<file path="config.mk">
export PLATFORM = ihp-sg13g2
export DESIGN_NAME = wb_lsu_stage
export DESIGN_NICKNAME = d
export VERILOG_FILES = /design/src/rtl/riscv_defines.sv /design/src/rtl/lsu_data_align.sv /design/src/rtl/wb_lsu_stage.sv
export SDC_FILE = /design/constraint.sdc
export NUM_CORES = 1
export LEC_CHECK = 0
export ABC_AREA = 1
export BUFFER_PORTS_ARGS = -buffer_cell sg13g2_buf_2
export CAP_MARGIN = 5
export CORE_MARGIN = 22
export CORE_UTILIZATION = 53
export CTS_CLUSTER_DIAMETER = 80
export CTS_CLUSTER_SIZE = 7
export DETAILED_ROUTE_END_ITERATION = 12
export PLACE_DENSITY_LB_ADDON = 0.2
export SLEW_MARGIN = 0
export SYNTH_ARGS = -nofsm -noshare
export SYNTH_HDL_FRONTEND = slang
export SYNTH_SLANG_ARGS = --single-unit
</file>
<file path="constraint.sdc">
create_clock -name clk_i -period 1.3 [get_ports clk_i]
set_input_delay 0.195 -clock clk_i [delete_from_list [all_inputs] [get_ports clk_i]]
set_output_delay 0.195 -clock clk_i [all_outputs]
set_load 0.1 [all_outputs]
</file>
<file path="src/rtl/riscv_defines.sv">
// rtl/riscv_defines.sv - shared types and helpers for the writeback/load-store stage
package riscv_defines;

  typedef enum logic [1:0] {
    MEM_B = 2'd0,
    MEM_H = 2'd1,
    MEM_W = 2'd2,
    MEM_D = 2'd3
  } mem_size_e;

  typedef enum logic [1:0] {
    IDLE        = 2'd0,
    WAIT_GNT    = 2'd1,
    WAIT_RVALID = 2'd2
  } lsu_state_e;

  // A doubleword access on a 32-bit datapath degrades to a word access.
  function automatic mem_size_e clamp_size(input logic [1:0] size, input int word_width);
    if (size == 2'd3 && word_width == 32) return MEM_W;
    return mem_size_e'(size);
  endfunction

endpackage

</file>
<file path="src/rtl/lsu_data_align.sv">
// rtl/lsu_data_align.sv - byte-enable generation, store lane replication, load extraction/extension
module lsu_data_align
  import riscv_defines::*;
#(
  parameter int WORD_WIDTH = 32,
  localparam int BE_WIDTH = WORD_WIDTH / 8,
  localparam int OFF_WIDTH = $clog2(BE_WIDTH)
) (
  input  mem_size_e             size_i,
  input  logic [OFF_WIDTH-1:0]  offset_i,
  input  logic                  sign_ext_i,
  input  logic [WORD_WIDTH-1:0] store_data_i,
  input  logic [WORD_WIDTH-1:0] rdata_i,
  output logic [BE_WIDTH-1:0]   be_o,
  output logic [WORD_WIDTH-1:0] wdata_o,
  output logic [WORD_WIDTH-1:0] load_data_o
);

  logic [WORD_WIDTH-1:0] shifted;
  int nbytes;
  int nbits;

  always_comb begin
    nbytes = 1 << size_i;
    nbits  = nbytes * 8;
    be_o    = '0;
    wdata_o = '0;
    for (int i = 0; i < BE_WIDTH; i++) begin
      if (i >= int'(offset_i) && i < int'(offset_i) + nbytes) be_o[i] = 1'b1;
      wdata_o[i*8 +: 8] = store_data_i[(i % nbytes)*8 +: 8];
    end
    // Bring the addressed lane down to bit 0, then mask and extend to the access size.
    shifted = rdata_i >> {offset_i, 3'b000};
    load_data_o = '0;
    for (int j = 0; j < WORD_WIDTH; j++) begin
      if (j < nbits) load_data_o[j] = shifted[j];
      else           load_data_o[j] = sign_ext_i & shifted[nbits-1];
    end
  end

endmodule

</file>
<file path="src/rtl/wb_lsu_stage.sv">
// rtl/wb_lsu_stage.sv - writeback stage with load/store unit; WB_LSU_MISALIGN_TRAP_EN enables misalign trap
module wb_lsu_stage
  import riscv_defines::*;
#(
  parameter int WORD_WIDTH  = 32,
  parameter int ADDR_WIDTH  = 32,
  parameter int RADDR_WIDTH = 5,
  localparam int BE_WIDTH   = WORD_WIDTH / 8,
  localparam int OFF_WIDTH  = $clog2(BE_WIDTH)
) (
  input  logic                   clk_i,
  input  logic                   rst_i,
  input  logic                   ex_valid_i,
  output logic                   ex_ready_o,
  input  logic                   ex_mem_i,
  input  logic                   ex_we_i,
  input  logic [1:0]             ex_size_i,
  input  logic                   ex_sign_ext_i,
  input  logic [WORD_WIDTH-1:0]  ex_result_i,
  input  logic [WORD_WIDTH-1:0]  ex_store_data_i,
  input  logic [RADDR_WIDTH-1:0] ex_rd_addr_i,
  output logic                   wb_valid_o,
  output logic [RADDR_WIDTH-1:0] wb_rd_addr_o,
  output logic [WORD_WIDTH-1:0]  wb_data_o,
  output logic                   data_req_o,
  output logic [ADDR_WIDTH-1:0]  data_addr_o,
  output logic                   data_we_o,
  output logic [BE_WIDTH-1:0]    data_be_o,
  output logic [WORD_WIDTH-1:0]  data_wdata_o,
  input  logic [WORD_WIDTH-1:0]  data_rdata_i,
  input  logic                   data_rvalid_i,
  input  logic                   data_gnt_i,
  output logic                   misalign_o,
  output logic                   busy_o
);

  lsu_state_e             state_q;
  logic                   req_q;
  logic [ADDR_WIDTH-1:0]  addr_q;
  logic                   we_q;
  mem_size_e              size_q;
  logic [OFF_WIDTH-1:0]   off_q;
  logic                   sign_q;
  logic [WORD_WIDTH-1:0]  sdata_q;
  logic [RADDR_WIDTH-1:0] rd_q;
  logic                   wb_valid_q;
  logic [RADDR_WIDTH-1:0] wb_rd_q;
  logic [WORD_WIDTH-1:0]  wb_data_q;

  mem_size_e             eff_size;
  logic [OFF_WIDTH-1:0]  raw_off;
  logic [OFF_WIDTH-1:0]  size_mask;
  logic [ADDR_WIDTH-1:0] acc_addr;
  logic [BE_WIDTH-1:0]   be;
  logic [WORD_WIDTH-1:0] wdata;
  logic [WORD_WIDTH-1:0] load_data;
  logic                  accept;

  assign eff_size  = clamp_size(ex_size_i, WORD_WIDTH);
  assign acc_addr  = ADDR_WIDTH'(ex_result_i);
  assign raw_off   = acc_addr[OFF_WIDTH-1:0];
  assign size_mask = OFF_WIDTH'((32'd1 << eff_size) - 32'd1);
  assign accept    = ex_valid_i & ex_ready_o;

`ifdef WB_LSU_MISALIGN_TRAP_EN
  logic misalign_q;
  logic misaligned;
  assign misaligned = |(raw_off & size_mask);
  assign misalign_o = misalign_q;
`else
  assign misalign_o = 1'b0;
`endif

  lsu_data_align #(.WORD_WIDTH(WORD_WIDTH)) u_align (
    .size_i       (size_q),
    .offset_i     (off_q),
    .sign_ext_i   (sign_q),
    .store_data_i (sdata_q),
    .rdata_i      (data_rdata_i),
    .be_o         (be),
    .wdata_o      (wdata),
    .load_data_o  (load_data)
  );

  always_ff @(posedge clk_i) begin
    if (rst_i) begin
      state_q    <= IDLE;
      req_q      <= 1'b0;
      addr_q     <= '0;
      we_q       <= 1'b0;
      size_q     <= MEM_B;
      off_q      <= '0;
      sign_q     <= 1'b0;
      sdata_q    <= '0;
      rd_q       <= '0;
      wb_valid_q <= 1'b0;
      wb_rd_q    <= '0;
      wb_data_q  <= '0;
`ifdef WB_LSU_MISALIGN_TRAP_EN
      misalign_q <= 1'b0;
`endif
    end else begin
      wb_valid_q <= 1'b0;
`ifdef WB_LSU_MISALIGN_TRAP_EN
      misalign_q <= 1'b0;
`endif
      case (state_q)
        IDLE: begin
          if (accept && !ex_mem_i) begin
            if (ex_rd_addr_i != '0) begin
              wb_valid_q <= 1'b1;
              wb_rd_q    <= ex_rd_addr_i;
              wb_data_q  <= ex_result_i;
            end
          end else if (accept) begin
`ifdef WB_LSU_MISALIGN_TRAP_EN
            if (misaligned) begin
              misalign_q <= 1'b1;
            end else begin
`else
            begin
`endif
              state_q <= WAIT_GNT;
              req_q   <= 1'b1;
              addr_q  <= {acc_addr[ADDR_WIDTH-1:OFF_WIDTH], {OFF_WIDTH{1'b0}}};
              we_q    <= ex_we_i;
              size_q  <= eff_size;
              off_q   <= raw_off & ~size_mask;
              sign_q  <= ex_sign_ext_i;
              sdata_q <= ex_store_data_i;
              rd_q    <= ex_rd_addr_i;
            end
          end
        end
        WAIT_GNT: begin
          if (data_gnt_i) begin
            req_q   <= 1'b0;
            state_q <= WAIT_RVALID;
          end
        end
        WAIT_RVALID: begin
          if (data_rvalid_i) begin
            state_q <= IDLE;
            if (!we_q && rd_q != '0) begin
              wb_valid_q <= 1'b1;
              wb_rd_q    <= rd_q;
              wb_data_q  <= load_data;
            end
          end
        end
        default: state_q <= IDLE;
      endcase
    end
  end

  assign ex_ready_o   = (state_q == IDLE) & ~rst_i;
  assign busy_o       = (state_q != IDLE);
  assign wb_valid_o   = wb_valid_q;
  assign wb_rd_addr_o = wb_rd_q;
  assign wb_data_o    = wb_data_q;
  assign data_req_o   = req_q;
  assign data_addr_o  = addr_q;
  assign data_we_o    = we_q;
  assign data_be_o    = req_q ? be : '0;
  assign data_wdata_o = wdata;

endmodule

</file>
==> impl_results.md <==
- Outcome: finished with violations
- Violated checks: max-fanout violations, negative setup slack
- Largest driver fanout on the critical path: 7
- Count of TritonRoute iterations in the first routing pass: 5
- Metal4 demand-to-capacity share in global routing: 0.416%
- Number of design rule violations left after detail routing: 0
- Total Nets Final: 1354
- Reported leakage power: roughly 400 nW
- Crit path cell chain: inv_8, nand2_2, buf_8, buf_16, o21ai_1, buf_1, buf_16
- All-layer global routing usage: between 10% and 20%
- Min-delay worst type: input port to flop
- Prevailing post-synth register cell: dfrbpq_1
- Yosys warnings: 1
- TritonCTS sink count: approximately 110
- Crit-path slowest cell: dfrbpq_2
- TNS Setup: -3210 ps
- Summed area of non-filler cells in the final layout: 18000 µm²
- Proportion of layout cells with a drive suffix above 1: between 30% and 40%
- Number of antenna violations at the first check in global routing: 0
- Switching pwr: approximately 2.8 mW
- Most used cell along the critical path: buf_16
- CTS Buffer Depth: 3
- Total internal power: 9.26 mW
- Root Buffer: buf_8
- Final setup slack of the worst path: -189 ps
- FP Rows: 38
- Final Util: a little over four fifths
- Setup Viol. Count Final: 29
- H-tree depth: 5
- I/O Pins: between 200 and 250
- Core area: 21200 µm²
- Dpl cell area: 15400 µm²
- Metal2 Use GR: a little under a third
- Share of synthesized area spent on multiplexers: 1.10%
- Synthesis-to-layout area growth: 55.1%
- Endpoint arrival time on the critical path: 1290 ps
- Number of tap cells inserted: 0
- Final critical delay including setup and external delays: roughly 1500 ps
- Total power divided by cell area: about 670 nW/µm²
- Initial core utilization: between 50% and 60%
- Largest net degree at the start of global routing: 17
- Share of power burned in combinational logic: 14.8%
- Highest Clock Rate: around 0.67 GHz
- Post-synth top area cell: dfrbpq_1
- Synthesized area: around 12000 µm²
- Maximum vdd ir drop: approximately 8500 µV
- Area of the die: around 37000 µm²
- Max-cap viol count: 0
- Fraction of synthesized cell area in xor and xnor cells: 0%
- Clock slew at the register clock pins of the worst setup and hold paths: ~20 ps
- Setup skew after layout: 9.82 ps
- Final estimated routing congestion in global placement: roughly 0.59
- Least-Margin Pin Slew: 296 ps
- Synth cell types: 30
- Worst Setup End Kind: output pin
- Count of input and output buffers: around 220
- Sequential area share after synthesis: slightly below 50%
- Number of cells produced by synthesis: 774
- RSZ-0062 raised after global routing: yes
- CP Class: flop to output pin
- GRT Metal3 Usage: around 19%
- Clock share of power: between 40% and 50%
- Maximum single-stage delay on the critical path: approximately 210 ps
- First-pass GRT wire length: a little over 50 mm
- Final antenna diode count: 0
- Gr busiest metal: Metal2
- Simple-gate portion of the synthesized area: about 14%
- Setup crit start kind: flop
- Max_slew headroom: between 80% and 90%
- Via count of the first global-routing pass: 6945
- Endpoint required time on the critical path: approximately 1100 ps
- Flip-flop and latch count after synthesis: 114
- Sequential fraction of design power: around two fifths
- Vertical extent of the die: approximately 190 µm
- Width of the chip: 192 µm
- Avg Synthesized Cell Area: 15.0 µm²
- Area contributors post-synth: dfrbpq_1 48%, o21ai_1 11%, a21oi_1 9.1%, nand2_1 5.4%, nand3_1 4.1%
- Number of failing hold endpoints at the final stage: 0
- Initial drt markers: 659
- Estimated wirelength of the detail-placed design: 25.9 mm
- Dominant combinational cell family by area after synthesis: compound AO/OA/AOI/OAI gates
- Proportion of netlist area held by the largest area contributor: 48.2%
- Total gr overflow: 0
- Final wirelength: around 36 mm
- Routed wire length per instance: about 29 µm
- Switching share of power: a little under a quarter
- Total CTS buffers: about 50
- CTS tree: built
- Drt via density: approximately 5.7
- Worst skew pair latency: between 300 and 400 ps
- Number of max-fanout violations in the final report: 1
- Compound-gate portion of the synthesized area: a little under a quarter
- Share of the clock period used by the worst path: 115%
- Count of pins over their slew limit: 0
- Final ANT Viol Nets: 0
- Vias after detailed routing: a little over 7000
worst paths after layout:
path                                    endpoint  slack [ps]           startpoint  depth (start not counted)
worst min-delay path                 sdata_q[29]          20  ex_store_data_i[29]                          3
worst min register to register        wb_valid_o         300           state_q[0]                          1
worst max register to register      wb_data_o[8]         -30            size_q[1]                         15
worst max-delay path            data_wdata_o[11]        -190            size_q[1]                          7
routing by layer:
layer	part of all wire (%)	wire, µm
Metal5	0.042	15
Metal3	43	15500
Metal4	5.6	2020
Metal2	51	18500
final cells by class:
type / instances / area, µm²
multi-input combinational: 490 / 4670
timing repair buffer: 380 / 4740
sequential: 114 / 5590
clock buffer: 49 / 1500
clock inverter: 14 / 76.2
inverter: 91 / 548
tie: 117 / 849
fill: 722 / 3180
flip-flops by register name, indices dropped and copies added, names as in the netlist, 2 cells and up:
register and cells:
size_q 2, wb_data_o 32, sdata_q 32, state_q 2, off_q 2, rd_q 5
data_addr_o 30, wb_rd_addr_o 5
Yosys cell counts, types with 10 or more instances:
| master | number |
|---|---|
| nor2_1 | 18 |
| a21oi_2 | 10 |
| buf_8 | 18 |
| inv_1 | 83 |
| buf_1 | 37 |
| nand3_1 | 52 |
| nand2_2 | 12 |
| nand2_1 | 86 |
| o21ai_1 | 139 |
| dfrbpq_1 | 114 |
| buf_2 | 16 |
| a21oi_1 | 116 |
| nand2b_1 | 15 |
what timing repair did:
action                                 CTS  global route
pin swaps                               14            15
setup endpoints to repair               30            98
endpoints found under the hold margin   20             5
hold buffers                            20             5
setup buffers                           13            14
gates resized for setup                 42            55
through the flow:
step | hold WS, ps | std cells | worst slack (ps) | power [mW]
after floorplan | 259 | 889 | -750 | 6.19
after global placement | 264 | 1146 | 47.9 | 6.66
after detailed placement | 279 | 1146 | 26.6 | 6.68
after CTS | 0.352 | 1241 | -163 | 11.9
after global routing | 2.76 | 1255 | -273 | 12.3
final | 20.2 | 1255 | -189 | 12.0
power by group through the flow:
stage	clock network (mW)	logic (mW)	registers (mW)
4_1_cts	5.16	1.69	5.04
3_5_place_dp	0	1.61	5.08
3_3_place_gp	0	1.59	5.08
2_1_floorplan	0	0.754	5.44
5_1_grt	5.39	1.86	5.06
6_report	5.19	1.77	5.05
cell usage in the layout (no fill, tap or decap), types with 3 or more instances in the layout:
master,n
a22oi_1,6
a21oi_1,98
inv_4,4
nand3_1,52
dfrbpq_1,109
o21ai_1,139
buf_8,53
buf_1,66
inv_2,3
buf_2,232
buf_16,40
a21o_1,7
nor3_1,5
tielo,3
tiehi,114
nand2_2,21
a21oi_2,28
nor2_2,12
nor2_1,10
nand2b_1,15
inv_1,96
nand2_1,77
a221oi_1,4
buf_4,13
dfrbpq_2,5
dlygate4sd3_1,25
mux2_2,7
cells by family (layout without fill, tap and decap cells):
family          count (synthesis)  in the layout
other cells                     2            117
buf+inv                       168            534
flops                         114            114
compound gates                282            282
simple gates                  201            201
mux                             7              7
worst max-delay path, delay by kind of cell (launching register included):
family / cells / cell delay, ps
AO/OA/AOI/OAI: 1 / 170
flip-flops: 1 / 210
AND/OR/NAND/NOR: 1 / 60
buffers and inverters: 5 / 490
No activity file was read; power rests on OpenSTA's default activity.
